==> config.mk <==
export PLATFORM = ihp-sg13g2
export DESIGN_NAME = otter_cu_fsm
export DESIGN_NICKNAME = d
export VERILOG_FILES = /design/src/rtl/otter_cu_fsm.sv
export SDC_FILE = /design/constraint.sdc
export NUM_CORES = 1
export LEC_CHECK = 0
export ABC_CLOCK_PERIOD_IN_PS = 1400
export BUFFER_PORTS_ARGS = -buffer_cell sg13g2_buf_1
export CORE_ASPECT_RATIO = 1.75
export CORE_MARGIN = 20
export CORE_UTILIZATION = 39
export CTS_BUF_LIST = sg13g2_buf_4 sg13g2_buf_8
export CTS_CLUSTER_DIAMETER = 200
export DETAILED_ROUTE_END_ITERATION = 8
export PLACE_DENSITY = 0.71
export SYNTH_ARGS = -nofsm -noshare
export SYNTH_HDL_FRONTEND = slang
export SYNTH_SLANG_ARGS = --single-unit
==> constraint.sdc <==
create_clock -name CLK -period 1.4 [get_ports CLK]
set_clock_uncertainty 0.15 [all_clocks]
set_input_delay 0.28 -clock CLK [delete_from_list [all_inputs] [get_ports CLK]]
set_output_delay 0.28 -clock CLK [all_outputs]
set_load 0.02 [all_outputs]
==> src/rtl/otter_cu_fsm.sv <==
// OTTER multicycle control-unit sequencer: INIT/FETCH/EXEC/WB(/INTR) with memory stall handling.
// Optional interrupt entry is compiled in when OTTER_CU_INTR_EN is defined.
module otter_cu_fsm #(
  parameter int unsigned INIT_CYCLES = 2,
  parameter int unsigned CNT_W       = 32
) (
  input  logic             CLK,
  input  logic             RST,
  input  logic [6:0]       IR_OPCODE,
  input  logic [2:0]       IR_FUNCT,
  input  logic             MEM_RDY,
  input  logic             INTR,
  output logic             PC_WRITE,
  output logic             RF_WR_EN,
  output logic             MEM_RDEN1,
  output logic             MEM_RDEN2,
  output logic             MEM_WE2,
  output logic             RST_OUT,
  output logic             INT_TAKEN,
  output logic             ILLEGAL,
  output logic [CNT_W-1:0] INSTRET
);

  localparam logic [2:0] StInit  = 3'd0;
  localparam logic [2:0] StFetch = 3'd1;
  localparam logic [2:0] StExec  = 3'd2;
  localparam logic [2:0] StWb    = 3'd3;
`ifdef OTTER_CU_INTR_EN
  localparam logic [2:0] StIntr  = 3'd4;
`endif

  localparam logic [6:0] OpLoad   = 7'b0000011;
  localparam logic [6:0] OpStore  = 7'b0100011;
  localparam logic [6:0] OpBranch = 7'b1100011;
  localparam logic [6:0] OpOp     = 7'b0110011;
  localparam logic [6:0] OpImm    = 7'b0010011;
  localparam logic [6:0] OpLui    = 7'b0110111;
  localparam logic [6:0] OpAuipc  = 7'b0010111;
  localparam logic [6:0] OpJal    = 7'b1101111;
  localparam logic [6:0] OpJalr   = 7'b1100111;
  localparam logic [6:0] OpSystem = 7'b1110011;

  localparam int unsigned InitW = (INIT_CYCLES > 2) ? $clog2(INIT_CYCLES) : 1;
  localparam logic [InitW-1:0] InitLast = InitW'(INIT_CYCLES - 1);

  logic [2:0]       state_q, state_d;
  logic [InitW-1:0] init_cnt_q, init_cnt_d;
  logic [CNT_W-1:0] instret_q, instret_d;
  logic             retire;
  logic [2:0]       done_state;

  // Interrupts are only sampled when an instruction completes.
`ifdef OTTER_CU_INTR_EN
  assign done_state = INTR ? StIntr : StFetch;
`else
  logic unused_intr;
  assign unused_intr = INTR;
  assign done_state  = StFetch;
`endif

  always_comb begin
    state_d    = state_q;
    init_cnt_d = init_cnt_q;
    retire     = 1'b0;
    PC_WRITE   = 1'b0;
    RF_WR_EN   = 1'b0;
    MEM_RDEN1  = 1'b0;
    MEM_RDEN2  = 1'b0;
    MEM_WE2    = 1'b0;
    RST_OUT    = 1'b0;
    INT_TAKEN  = 1'b0;
    ILLEGAL    = 1'b0;
    case (state_q)
      StInit: begin
        RST_OUT    = 1'b1;
        init_cnt_d = init_cnt_q + InitW'(1);
        if (init_cnt_q == InitLast) state_d = StFetch;
      end
      StFetch: begin
        MEM_RDEN1 = 1'b1;
        if (MEM_RDY) state_d = StExec;
      end
      StExec: begin
        PC_WRITE = 1'b1;
        case (IR_OPCODE)
          OpLoad:   MEM_RDEN2 = 1'b1;
          OpStore:  MEM_WE2   = 1'b1;
          OpBranch: ;
          OpOp, OpImm, OpLui, OpAuipc, OpJal, OpJalr: RF_WR_EN = 1'b1;
          OpSystem: RF_WR_EN = (IR_FUNCT != 3'b000);
          default:  ILLEGAL  = 1'b1;
        endcase
        if (IR_OPCODE == OpLoad) begin
          state_d = StWb;
        end else begin
          retire  = 1'b1;
          state_d = done_state;
        end
      end
      StWb: begin
        if (MEM_RDY) begin
          RF_WR_EN = 1'b1;
          retire   = 1'b1;
          state_d  = done_state;
        end
      end
`ifdef OTTER_CU_INTR_EN
      StIntr: begin
        INT_TAKEN = 1'b1;
        PC_WRITE  = 1'b1;
        state_d   = StFetch;
      end
`endif
      default: state_d = StInit;
    endcase
    instret_d = retire ? instret_q + CNT_W'(1) : instret_q;
  end

  always_ff @(posedge CLK or posedge RST) begin
    if (RST) begin
      state_q    <= StInit;
      init_cnt_q <= '0;
      instret_q  <= '0;
    end else begin
      state_q    <= state_d;
      init_cnt_q <= init_cnt_d;
      instret_q  <= instret_d;
    end
  end

  assign INSTRET = instret_q;

endmodule

Yosys cells after proc, flatten, opt, wreduce, memory -nomap -nowiden
Index checks and enable logic that the tools add are counted.

Register bits: 36. Latch bits: 0. Memory bits (writable): 0. Memory bits (read-only): 0. Output and inout port bits: 40. Memories kept: 0.

$add $sub $neg: 2. Multiply operators: 0. Div/mod/pow operators: 0. $lt $le $gt $ge: 0. Eq/ne operators: 16. Shift operators: 0. Multiplexer cells: 19. Bitwise operators: 0. Reductions and logical operators: 5.

Operators with widths (number): adder 32 x 1 -> 32 bit (second input constant) (1); equality test 7 bit (second input constant) (4); equality test 7 x 6 -> 1 bit (second input constant) (3); equality test 7 x 5 -> 1 bit (second input constant) (2); one-hot mux 3 bit (4 select lines) (1); two-way mux 1 bit (11); OR reduction 10 bit (1); two-way mux 3 bit (3); equality test 7 x 2 -> 1 bit (second input constant) (1); equality test 3 x 2 -> 1 bit (second input constant) (2); != test 2 bit (second input constant) (3); one-hot mux 1 bit (2 select lines) (3); OR reduction 6 bit (1); equality test 3 x 1 -> 1 bit (second input constant) (1); logical NOT 3 bit (1); AND reduction 3 bit (1); nonzero test 3 bit (1); two-way mux 2 bit (1); adder 1 bit (second input constant) (1).

Longest topological paths before layout
Gate-level depths: netlist of the first run.

Depth in word-level cells: 4. Mapped depth: 7.

Worst setup path after synthesis of the first run
OpenSTA, ideal clock, no wires.

Kind: reg2reg. Start: register instret_q[6] (netlist: INSTRET[6]). End: register instret_q[24] (netlist: INSTRET[24]). Setup time: 0.125 ns. Arrival: 1.147 ns. Data required time: 1.125 ns. Path slack: -0.021 ns. Stages on the path, launching flop included: 7. Path buffers: 1. Period minus slack after synthesis: 1.421 ns. Cell sequence: dfrbpq_1 nand4_1 nor4_2 and4_1 buf_4 nand4_1 xnor2_1.

Word-level cells in the longest chain between the ends: 1.

RTL lines: start: declaration (line 48) `logic [CNT_W-1:0] instret_q, instret_d;`; start signal: assignment (line 127) `instret_q <= instret_d;`; adder 32 x 1 -> 32 bit (line 116) `instret_d = retire ? instret_q + CNT_W'(1) : instret_q;`.

Every way passes these cells. A chain may end at the register's enable or synchronous reset.

Worst setup path after layout of the first run
Start: register instret_q[7] (netlist: INSTRET[7]). End: register instret_q[20] (netlist: INSTRET[20]).

Same word-level chain as after synthesis.

==> results of run 1 <==
==> report_power, final <==
part | switching (mW) | internal [mW]
Combinational | 0.281 | 0.213
Clock | 0.244 | 0.250
Sequential | 0.0759 | 1.52
==> final cells by class <==
class,instances,area (µm²)
fill,441,3550
tie,1,7.26
clock inverter,7,38.1
multi-input combinational,120,1360
timing repair buffer,98,766
inverter,7,39.9
sequential,35,1720
clock buffer,9,131
==> kinds of logic (layout without fill, tap and decap cells) <==
logic type	count (synthesis)	count (layout)	synth area share [%]
flops	35	35	54.7
other cells	1	1	0.232
buf+inv	11	121	2.49
xor+xnor	33	33	15.3
compound gates	4	4	1.16
simple gates	83	83	26.1
==> worst max-delay path, stage by stage (launching register included) <==
cell and delay (ns):
dfrbpq_2 0.19, nand4_1 0.12, buf_2 0.11, buf_1 0.09, or4_1 0.28, nor3_1 0.16, xor2_1 0.13
==> timing repair <==
item / in CTS / in global routing
setup buffers: 0 / 7
resized for setup: 6 / 9
hold endpoints to repair: 0 / 0
setup endpoints to repair: 5 / 18
pin swaps: 0 / 12
==> layout by cell type (no fill, tap or decap) <==
master and instances:
buf_2 8, nand2_1 13, dfrbpq_1 30, a21oi_1 1, nor2_1 9, inv_1 13, buf_8 2, or4_1 1
and4_1 4, nand4_1 11, tielo 1, or3_1 1, o21ai_1 2, nand2_2 1, nor3_2 2, or2_1 3
nor4_1 4, nor4_2 2, and3_1 2, inv_2 1, xor2_1 10, nand3_1 12, nand2b_2 2, nor2b_1 2
buf_1 87, a21oi_2 1, nor3_1 5, and2_1 4, buf_4 10, nand2b_1 3, xnor2_1 23, dfrbpq_2 5
and4_2 1, nor2_2 1
==> metal layers <==
| layer | routed length [µm] | vias to the layer above |
|---|---|---|
| Metal4 | 40 | 0 |
| Metal3 | 2570 | 10 |
| Metal1 | - | 813 |
| Metal2 | 3570 | 659 |
| Metal5 | 0 | - |
==> registers in the layout, indices dropped and copies added (netlist names) <==
name,cells
INSTRET,32
state_q,2
init_cnt_q,1
==> how the worst max path moves through the flow <==
stage	start	endpoint	slack (ns)	cells past startpoint
after global routing	state_q[1]	ILLEGAL	-0.02	6
final	INSTRET[7]	INSTRET[20]	0.03	6
after CTS	INSTRET[9]	INSTRET[24]	0.009	5
after floorplan	INSTRET[6]	INSTRET[24]	0.03	6
after detailed placement	MEM_RDY	INSTRET[20]	-0.06	6
after global placement	MEM_RDY	INSTRET[12]	-0.01	6
==> results.sh, run 1 <==
export IMPL_pre_cts_slack_ns=-0.0646
export IMPL_synth_seq_cells=35
export IMPL_synth_area_leaders="dfrbpq_1 (55%), xnor2_1 (11%), xor2_1 (4.6%)"
export IMPL_drtIter0Drc=65
export IMPL_place_detailed_hpwl_um=4830
export IMPL_drc_errors=0
export IMPL_synth_ff_type="dfrbpq_1"
export IMPL_layout_setup_ws_ns=0.0345
export IMPL_cts_clk_slew_worst_paths_ns=0.04
export IMPL_tightest_slew_ns=0.226
export IMPL_worstReg2RegEnd="INSTRET[20]"
export IMPL_finalPower_mw=2.59
export IMPL_cts_max_path_buffers=2
export IMPL_min_period_over_period_pct=97.5
export IMPL_holdWs_ns=0.127
export IMPL_status="completed"
export IMPL_cts_sinks=35
export IMPL_antenna_left=0
export IMPL_fin_area_um2=4070
export IMPL_timing_setup_tns_ns=0
export IMPL_wl_um=6190
export IMPL_syn_area_um2=3130
export IMPL_cp_start_kind="register"
export IMPL_antenna_found_initial=0
export IMPL_crit_required_ns=1.35
export IMPL_num_rows=30
export IMPL_die_x_um=108
export IMPL_yosys_area_top_type="dfrbpq_1"
export IMPL_synth_top_area_share_pct=54.7
export IMPL_r2r_slack_ns=0.03
export IMPL_htree_levels=3
export IMPL_hold_class="reg -> reg"
export IMPL_vdd_drop_max_mv=11.8
export IMPL_drv_slew=0
export IMPL_yosysMostFrequentCell="dfrbpq_1"
export IMPL_layout_min_cycle_time_ns=1.37
export IMPL_vias=1482
export IMPL_crit_type="reg -> reg"
export IMPL_min_to="INSTRET[31]"
export IMPL_cap_violations=0
export IMPL_syn2layout_area_growth_pct=29.8
export IMPL_use_metal4_pct=0
export IMPL_start_util_pct=41.1
export IMPL_grt_util_all_layers_pct=5.35
export IMPL_wire_per_inst_um=22.3
export IMPL_dp_cells=254
export IMPL_grt_use_metal2_pct=14.4
export IMPL_end_kind="register"
export IMPL_grt_max_degree=9
export IMPL_cts_buffers=9
export IMPL_dieArea_um2=17100
export IMPL_clk_latency_ns=0.23
export IMPL_nWellTaps=0
export IMPL_dpl_instance_area_um2=3790
export IMPL_grt_overflow=0
export IMPL_synth_common_cells="dfrbpq_1 (35), xnor2_1 (23), nand2_1 (14), nand3_1 (12), nand4_1 (11)"
export IMPL_crit_arrival_ns=1.32
export IMPL_pin_count=54
export IMPL_top_usage_layer="Metal2"
export IMPL_setup_viol=0
export IMPL_power_density_nw_per_um2=636
export IMPL_dieHeight_um=159
export IMPL_numPortBuffers=51
export IMPL_whs_path_depth=1
export IMPL_netlist_instances=167
export IMPL_report_final_hold_viol_count=0
export IMPL_place_gp_congestion=0.531
export IMPL_r2r_cells=6
export IMPL_dr_pass1_iters=4
export IMPL_timing_slew_headroom_pct=91.0
export IMPL_critPathMaxFanout=6
export IMPL_cts_root_buf="buf_4"
export IMPL_diodes=0
export IMPL_cts_tree="built"
export IMPL_yosysWarnings=1
export IMPL_p_leak_nw=240
export IMPL_rsz0062_at_grt="yes"
export IMPL_core_area_um2=7620
export IMPL_grt_pass1_wl_um=9630
export IMPL_grt_pass1_vias=1489
export IMPL_post_route_util_pct=53.4
export IMPL_reg2reg_from="INSTRET[7]"
export IMPL_drv_fanout=0
export IMPL_syn_avg_cell_area_um2=18.8
export IMPL_layout_nets=286
export IMPL_grtUsagemetal3_pct=7.54
export IMPL_vias_per_cell=5.35
export IMPL_drive_gt1_share_pct=13.0
export IMPL_syn_nets=181
export IMPL_ys_seq_area_share_pct=54.7
export IMPL_cts_hold_buf=0
export IMPL_hp_start="INSTRET[31]"
export IMPL_finalNonFillerCells=277
export IMPL_max_freq_ghz=0.732
export IMPL_yosysUniqueCellTypes=27
(Power assumes the default switching activity.)
==> run 2: changes to the inputs <==
--- a/config.mk
+++ b/config.mk
@@ -5,6 +5,7 @@
 export SDC_FILE = /design/constraint.sdc
 export NUM_CORES = 1
 export LEC_CHECK = 0
+export ABC_AREA = 1
 export ABC_CLOCK_PERIOD_IN_PS = 1400
 export BUFFER_PORTS_ARGS = -buffer_cell sg13g2_buf_1
 export CORE_ASPECT_RATIO = 1.75
==> run 2 against run 1 <==
  * The flow now finishes with violations (negative setup slack)
  * Non-clock buffer count grew 32
  * Hold slack gained 0.0076 ns
  * Total power grew 7.8%
  * Largest power group unchanged
  * Utilization grew 6.0 points
  * Die area shrank 0.20%
  * Cell count grew 22%
==> results.sh, run 2 <==
export IMPL_finalPower_mw=2.79
export IMPL_vias_per_cell=4.95
export IMPL_min_to="init_cnt_q"
export IMPL_power_density_nw_per_um2=617
export IMPL_hold_class="reg -> reg"
export IMPL_grt_pass1_wl_um=10200
export IMPL_layout_setup_ws_ns=-0.0758
export IMPL_finalNonFillerCells=338
export IMPL_final_common_cell="buf_1"
export IMPL_synth_top_area_share_pct=54.9
export IMPL_pre_cts_slack_ns=-0.261
export IMPL_cts_max_path_buffers=2
export IMPL_swShare_pct=25.7
export IMPL_cts_tree="built"
export IMPL_layout_min_cycle_time_ns=1.48
export IMPL_max_freq_ghz=0.678
export IMPL_status="finished, violations left"
export IMPL_syn_avg_cell_area_um2=16.2
export IMPL_die_x_um=108
export IMPL_layout_common_cells="buf_1 (114), inv_1 (27), dfrbpq_1 (22)"
export IMPL_drive_gt1_share_pct=24.0
export IMPL_wl_um=6820
export IMPL_diodes=0
export IMPL_rsz0062_at_grt="yes"
export IMPL_setup_viol=9
export IMPL_drv_slew=0
export IMPL_crit_required_ns=1.36
export IMPL_syn2layout_area_growth_pct=44.8
export IMPL_yosys_area_top_type="dfrbpq_1"
export IMPL_r2r_cells=10
export IMPL_cap_violations=0
export IMPL_synth_area_leaders="dfrbpq_1 (55%), xnor2_1 (5.6%), nor2_1 (5.1%)"
export IMPL_wl_metal2_um=4200
export IMPL_reg2reg_from="INSTRET[5]"
export IMPL_tightest_slew_ns=0.228
export IMPL_synth_common_cells="dfrbpq_1 (35), inv_1 (25), nor2_1 (22), nand2_1 (21), a21oi_1 (14)"
export IMPL_synth_seq_cells=35
export IMPL_antenna_found_initial=0
export IMPL_ys_seq_area_share_pct=54.9
export IMPL_antenna_left=0
export IMPL_yosysWarnings=1
export IMPL_place_detailed_hpwl_um=5250
export IMPL_clk_latency_ns=0.22
export IMPL_drc_errors=0
export IMPL_violations="negative setup slack"
export IMPL_wl_metal3_um=2450
export IMPL_grt_util_all_layers_pct=5.67
export IMPL_grt_max_degree=9
export IMPL_synth_ff_type="dfrbpq_1"
export IMPL_end_kind="register"
export IMPL_largest_reg_flops=32
export IMPL_grt_overflow=0
export IMPL_power_frac_seq_pct=57.6
export IMPL_min_period_over_period_pct=105
export IMPL_holdWs_ns=0.135
export IMPL_layout_nets=347
export IMPL_wire_per_inst_um=20.2
export IMPL_dp_cells=309
export IMPL_critPathMaxFanout=3
export IMPL_clkPwrFrac_pct=18.0
export IMPL_grt_pass1_vias=1632
export IMPL_drv_fanout=0
export IMPL_dr_wl_metal4_um=167
export IMPL_pin_count=54
export IMPL_p_leak_nw=216
export IMPL_core_area_um2=7620
export IMPL_vdd_drop_max_mv=10.8
export IMPL_yosysMostFrequentCell="dfrbpq_1"
export IMPL_dieArea_um2=17100
export IMPL_combPwrFrac_pct=24.5
export IMPL_drtIter0Drc=66
export IMPL_netlist_instances=193
export IMPL_cts_buffers=9
export IMPL_start_util_pct=41.0
export IMPL_syn_area_um2=3120
export IMPL_crit_arrival_ns=1.44
export IMPL_report_final_hold_viol_count=0
export IMPL_whs_path_depth=1
export IMPL_numPortBuffers=51
export IMPL_timing_slew_headroom_pct=90.9
export IMPL_worstReg2RegEnd="INSTRET[31]"
export IMPL_nWellTaps=0
export IMPL_cts_sinks=35
export IMPL_cp_start_kind="register"
export IMPL_intPower_mw=2.07
export IMPL_hp_start="init_cnt_q"
export IMPL_cts_clk_slew_worst_paths_ns=0.04
export IMPL_crit_type="reg -> reg"
export IMPL_dieHeight_um=158
export IMPL_syn_nets=207
export IMPL_vias=1673
export IMPL_cts_root_buf="buf_4"
export IMPL_r2r_slack_ns=-0.08
export IMPL_startpoint="INSTRET[5]"
export IMPL_htree_levels=3
export IMPL_num_rows=30
export IMPL_dr_pass1_iters=4
export IMPL_yosysUniqueCellTypes=23
export IMPL_place_gp_congestion=0.548
export IMPL_p_switching_uw=717
export IMPL_timing_setup_tns_ns=-0.236
run 2: changes by cell type after synthesis, moves of 7 or more:
cell / before / now
nor2b_1: 2 / 9
nand2_1: 14 / 21
a21oi_1: 2 / 14
nor2_1: 10 / 22
nand4_1: 11 / 2
xnor2_1: 23 / 12
inv_1: 7 / 25
run 2: area by class of cell:
cell class / instances / area (µm²)
clock buffer: 9 / 131
clock inverter: 7 / 38.1
fill: 427 / 3100
inverter: 28 / 200
multi-input combinational: 128 / 1340
sequential: 35 / 1740
tie: 1 / 7.26
timing repair buffer: 130 / 1070
run 2: kinds of logic after synthesis:
| family | Yosys count | synth area share [%] |
|---|---|---|
| xor+xnor | 18 | 8.36 |
| flops | 35 | 54.9 |
| simple gates | 91 | 25.7 |
| buf+inv | 29 | 5.28 |
| other cells | 1 | 0.232 |
| compound gates | 19 | 5.57 |
run 2: worst max-delay path by stage:
stage                       end  slack (ns)  cells after the start
floorplan           INSTRET[31]       -0.13                     12
global placement    INSTRET[29]       -0.15                     12
CTS                 INSTRET[30]       -0.07                      9
global route        INSTRET[31]       -0.20                     10
finish              INSTRET[31]       -0.08                     10
detailed placement  INSTRET[31]       -0.26                     12
run 2: stage by stage:
| stage | util, % | instance area (µm²) |
|---|---|---|
| global placement | 52.9 | 4030 |
| finish | 59.4 | 4520 |
| floorplan | - | 3190 |
| detailed placement | 52.9 | 4030 |
| global route | 59.4 | 4520 |
| CTS | 56.1 | 4280 |
run 2: power by group through the flow:
stage          clock network [mW]  logic (mW)  registers [mW]
2_1_floorplan                   0       0.271            1.69
3_3_place_gp                    0       0.604            1.61
3_5_place_dp                    0       0.617            1.62
4_1_cts                     0.512       0.638            1.60
5_1_grt                     0.564       0.760            1.61
6_report                    0.501       0.682            1.61
run 2: timing repair:
action	4_1_cts	5_1_grt
gates resized for setup	12	32
endpoints found under the setup margin	10	19
setup buffers	5	10
pin swaps	9	22
hold buffers	0	0
run 2: routing by layer:
metal	track usage, %	vias up	part of all wire, %
Metal4	0	0	2.4
Metal3	7.27	31	36
Metal2	16.2	712	62
Metal5	0	-	0
Metal1	-	930	-
run 2: worst max-delay path, cell delays in order (launching register included):
cell and delay, ns:
dfrbpq_2 0.19, nand2_2 0.05, nor2_2 0.06, nand3_1 0.11, nor3_2 0.14, nand3_1 0.14
nor3_2 0.15, nand4_1 0.12, buf_1 0.11, nor3_2 0.08, nor2_1 0.05
==> run 3: changes to the inputs <==
--- a/config.mk
+++ b/config.mk
@@ -7,14 +7,14 @@
 export LEC_CHECK = 0
 export ABC_AREA = 1
 export ABC_CLOCK_PERIOD_IN_PS = 1400
-export BUFFER_PORTS_ARGS = -buffer_cell sg13g2_buf_1
 export CORE_ASPECT_RATIO = 1.75
 export CORE_MARGIN = 20
 export CORE_UTILIZATION = 39
 export CTS_BUF_LIST = sg13g2_buf_4 sg13g2_buf_8
 export CTS_CLUSTER_DIAMETER = 200
 export DETAILED_ROUTE_END_ITERATION = 8
-export PLACE_DENSITY = 0.71
+export DONT_BUFFER_PORTS = 1
+export PLACE_DENSITY = 0.62
 export SYNTH_ARGS = -nofsm -noshare
 export SYNTH_HDL_FRONTEND = slang
 export SYNTH_SLANG_ARGS = --single-unit
==> run 3 against run 2 <==
  * The run still ends with negative setup slack unresolved
  * Total power fell by 3.1%
  * Largest power group unchanged
  * Largest cell class unchanged
  * Clock power barely moved
  * Global-route usage fell by 0.19 points
  * Critical endpoint is now INSTRET[30]
  * Non-clock buffer count fell by 42
  * Worst setup slack got worse by 0.025 ns
==> results.sh, run 3 (synthesized netlist as in run 2, its figures left out) <==
export IMPL_max_freq_ghz=0.666
export IMPL_r2r_cells=9
export IMPL_layout_nets=305
export IMPL_cts_buffers=9
export IMPL_grt_util_all_layers_pct=5.48
export IMPL_hold_class="reg -> reg"
export IMPL_drive_gt1_share_pct=25.3
export IMPL_core_area_um2=7620
export IMPL_grt_pass1_wl_um=10000
export IMPL_cap_violations=0
export IMPL_end_kind="register"
export IMPL_vdd_drop_max_mv=4.54
export IMPL_nWellTaps=0
export IMPL_drv_slew=0
export IMPL_whs_path_depth=1
export IMPL_diodes=0
export IMPL_dr_pass1_iters=4
export IMPL_final_fill_count=465
export IMPL_start_util_pct=41.0
export IMPL_crit_required_ns=1.35
export IMPL_vias_per_cell=5.09
export IMPL_htree_levels=3
export IMPL_wl_metal3_um=2460
export IMPL_clk_latency_ns=0.22
export IMPL_die_x_um=108
export IMPL_antenna_found_initial=0
export IMPL_crit_arrival_ns=1.45
export IMPL_drtIter0Drc=50
export IMPL_min_period_over_period_pct=107
export IMPL_violations="negative setup slack"
export IMPL_numPortBuffers=0
export IMPL_layout_common_cells="buf_1 (78), inv_1 (27), dfrbpq_1 (22)"
export IMPL_r2r_slack_ns=-0.10
export IMPL_place_gp_congestion=0.542
export IMPL_pin_count=54
export IMPL_num_rows=30
export IMPL_setup_viol=13
export IMPL_wl_metal2_um=3880
export IMPL_rsz0062_at_grt="yes"
export IMPL_cts_sinks=35
export IMPL_cts_tree="built"
export IMPL_cts_max_path_buffers=2
export IMPL_cp_start_kind="register"
export IMPL_place_detailed_hpwl_um=4860
export IMPL_layout_setup_ws_ns=-0.101
export IMPL_final_common_cell="buf_1"
export IMPL_critPathMaxFanout=3
export IMPL_finalPower_mw=2.70
export IMPL_grt_max_degree=9
export IMPL_power_density_nw_per_um2=651
export IMPL_drv_fanout=0
export IMPL_grt_pass1_vias=1590
export IMPL_antenna_left=0
export IMPL_crit_type="reg -> reg"
export IMPL_dr_wl_metal4_um=70
export IMPL_wire_per_inst_um=21.7
export IMPL_dieArea_um2=17100
export IMPL_report_final_hold_viol_count=0
export IMPL_tightest_slew_ns=0.268
export IMPL_wl_um=6410
export IMPL_cts_root_buf="buf_4"
export IMPL_timing_slew_headroom_pct=89.3
export IMPL_p_leak_nw=231
export IMPL_grt_overflow=0
export IMPL_dieHeight_um=158
export IMPL_layout_min_cycle_time_ns=1.50
export IMPL_largest_reg_flops=32
export IMPL_drc_errors=0
export IMPL_cts_clk_slew_worst_paths_ns=0.04
export IMPL_status="finished, violations left"
export IMPL_syn2layout_area_growth_pct=33.0
export IMPL_vias=1507
export IMPL_pre_cts_slack_ns=-0.0904
-- run 3: cell count changes in the layout (fill, tap and decap cells not counted), moves of 2 or more --
cell | previous run | this run
buf_1 | 114 | 78
buf_16 | 2 | 0
buf_2 | 12 | 7
a21oi_1 | 13 | 11
a21oi_2 | 1 | 3
-- run 3: per-stage QoR --
stage	TNS (ns)	instances	utilization, %	instance area [µm²]	hold WS (ns)
finish	-0.623	296	54.5	4150	0.132
global route	-1.79	296	54.5	4150	0.133
CTS	-0.174	292	52.6	4010	0.128
detailed placement	-0.400	255	47.7	3640	0.120
global placement	-0.237	255	47.7	3640	0.120
floorplan	-0.434	193	-	3190	0.107
-- run 3: repair_timing --
action | in CTS | in global routing
setup endpoints to repair | 8 | 21
gates resized for setup | 10 | 26
pin swaps | 9 | 21
hold buffers | 1 | 0
setup buffers | 20 | 11
hold endpoints to repair | 1 | 0
-- run 3: path summary, 6_finish.rpt --
kind | from | endpoint
worst max-delay path | INSTRET[5] | INSTRET[30]
worst min-delay path | init_cnt_q | init_cnt_q
worst max register to register | INSTRET[5] | INSTRET[30]
worst min register to register | init_cnt_q | init_cnt_q
max in group asynchronous | RST | INSTRET[7]
min in group asynchronous | RST | INSTRET[9]
-- run 3: layout make-up --
class / count / area, µm² / share of cell area (%)
clock inverter: 7 / 38.1 / 0.917
tie: 1 / 7.26 / 0.175
clock buffer: 9 / 131 / 3.14
sequential: 35 / 1740 / 41.8
inverter: 28 / 200 / 4.80
timing repair buffer: 88 / 693 / 16.7
multi-input combinational: 128 / 1350 / 32.4
-- run 3: where the power goes --
| group | switching [mW] | internal (mW) |
|---|---|---|
| registers | 0.0560 | 1.55 |
| clock network | 0.248 | 0.250 |
| logic | 0.375 | 0.226 |
| total | 0.679 | 2.02 |
-- run 3: worst max-delay path: stages, from the launching register on --
cell and delay [ns]:
dfrbpq_2 0.19, nand2_1 0.07, nor2_2 0.07, nand3_1 0.12, nor3_2 0.13, nand3_1 0.17
nor3_2 0.16, nand4_1 0.14, buf_1 0.11, xnor2_1 0.09
-- run 3: metal layers --
metal | track usage (%) | up-vias | part of all wire, %
Metal2 | 14.6 | 644 | 61
Metal3 | 7.91 | 19 | 38
Metal4 | 0 | 0 | 1.1
Metal1 | - | 844 | -
Metal5 | 0 | - | 0
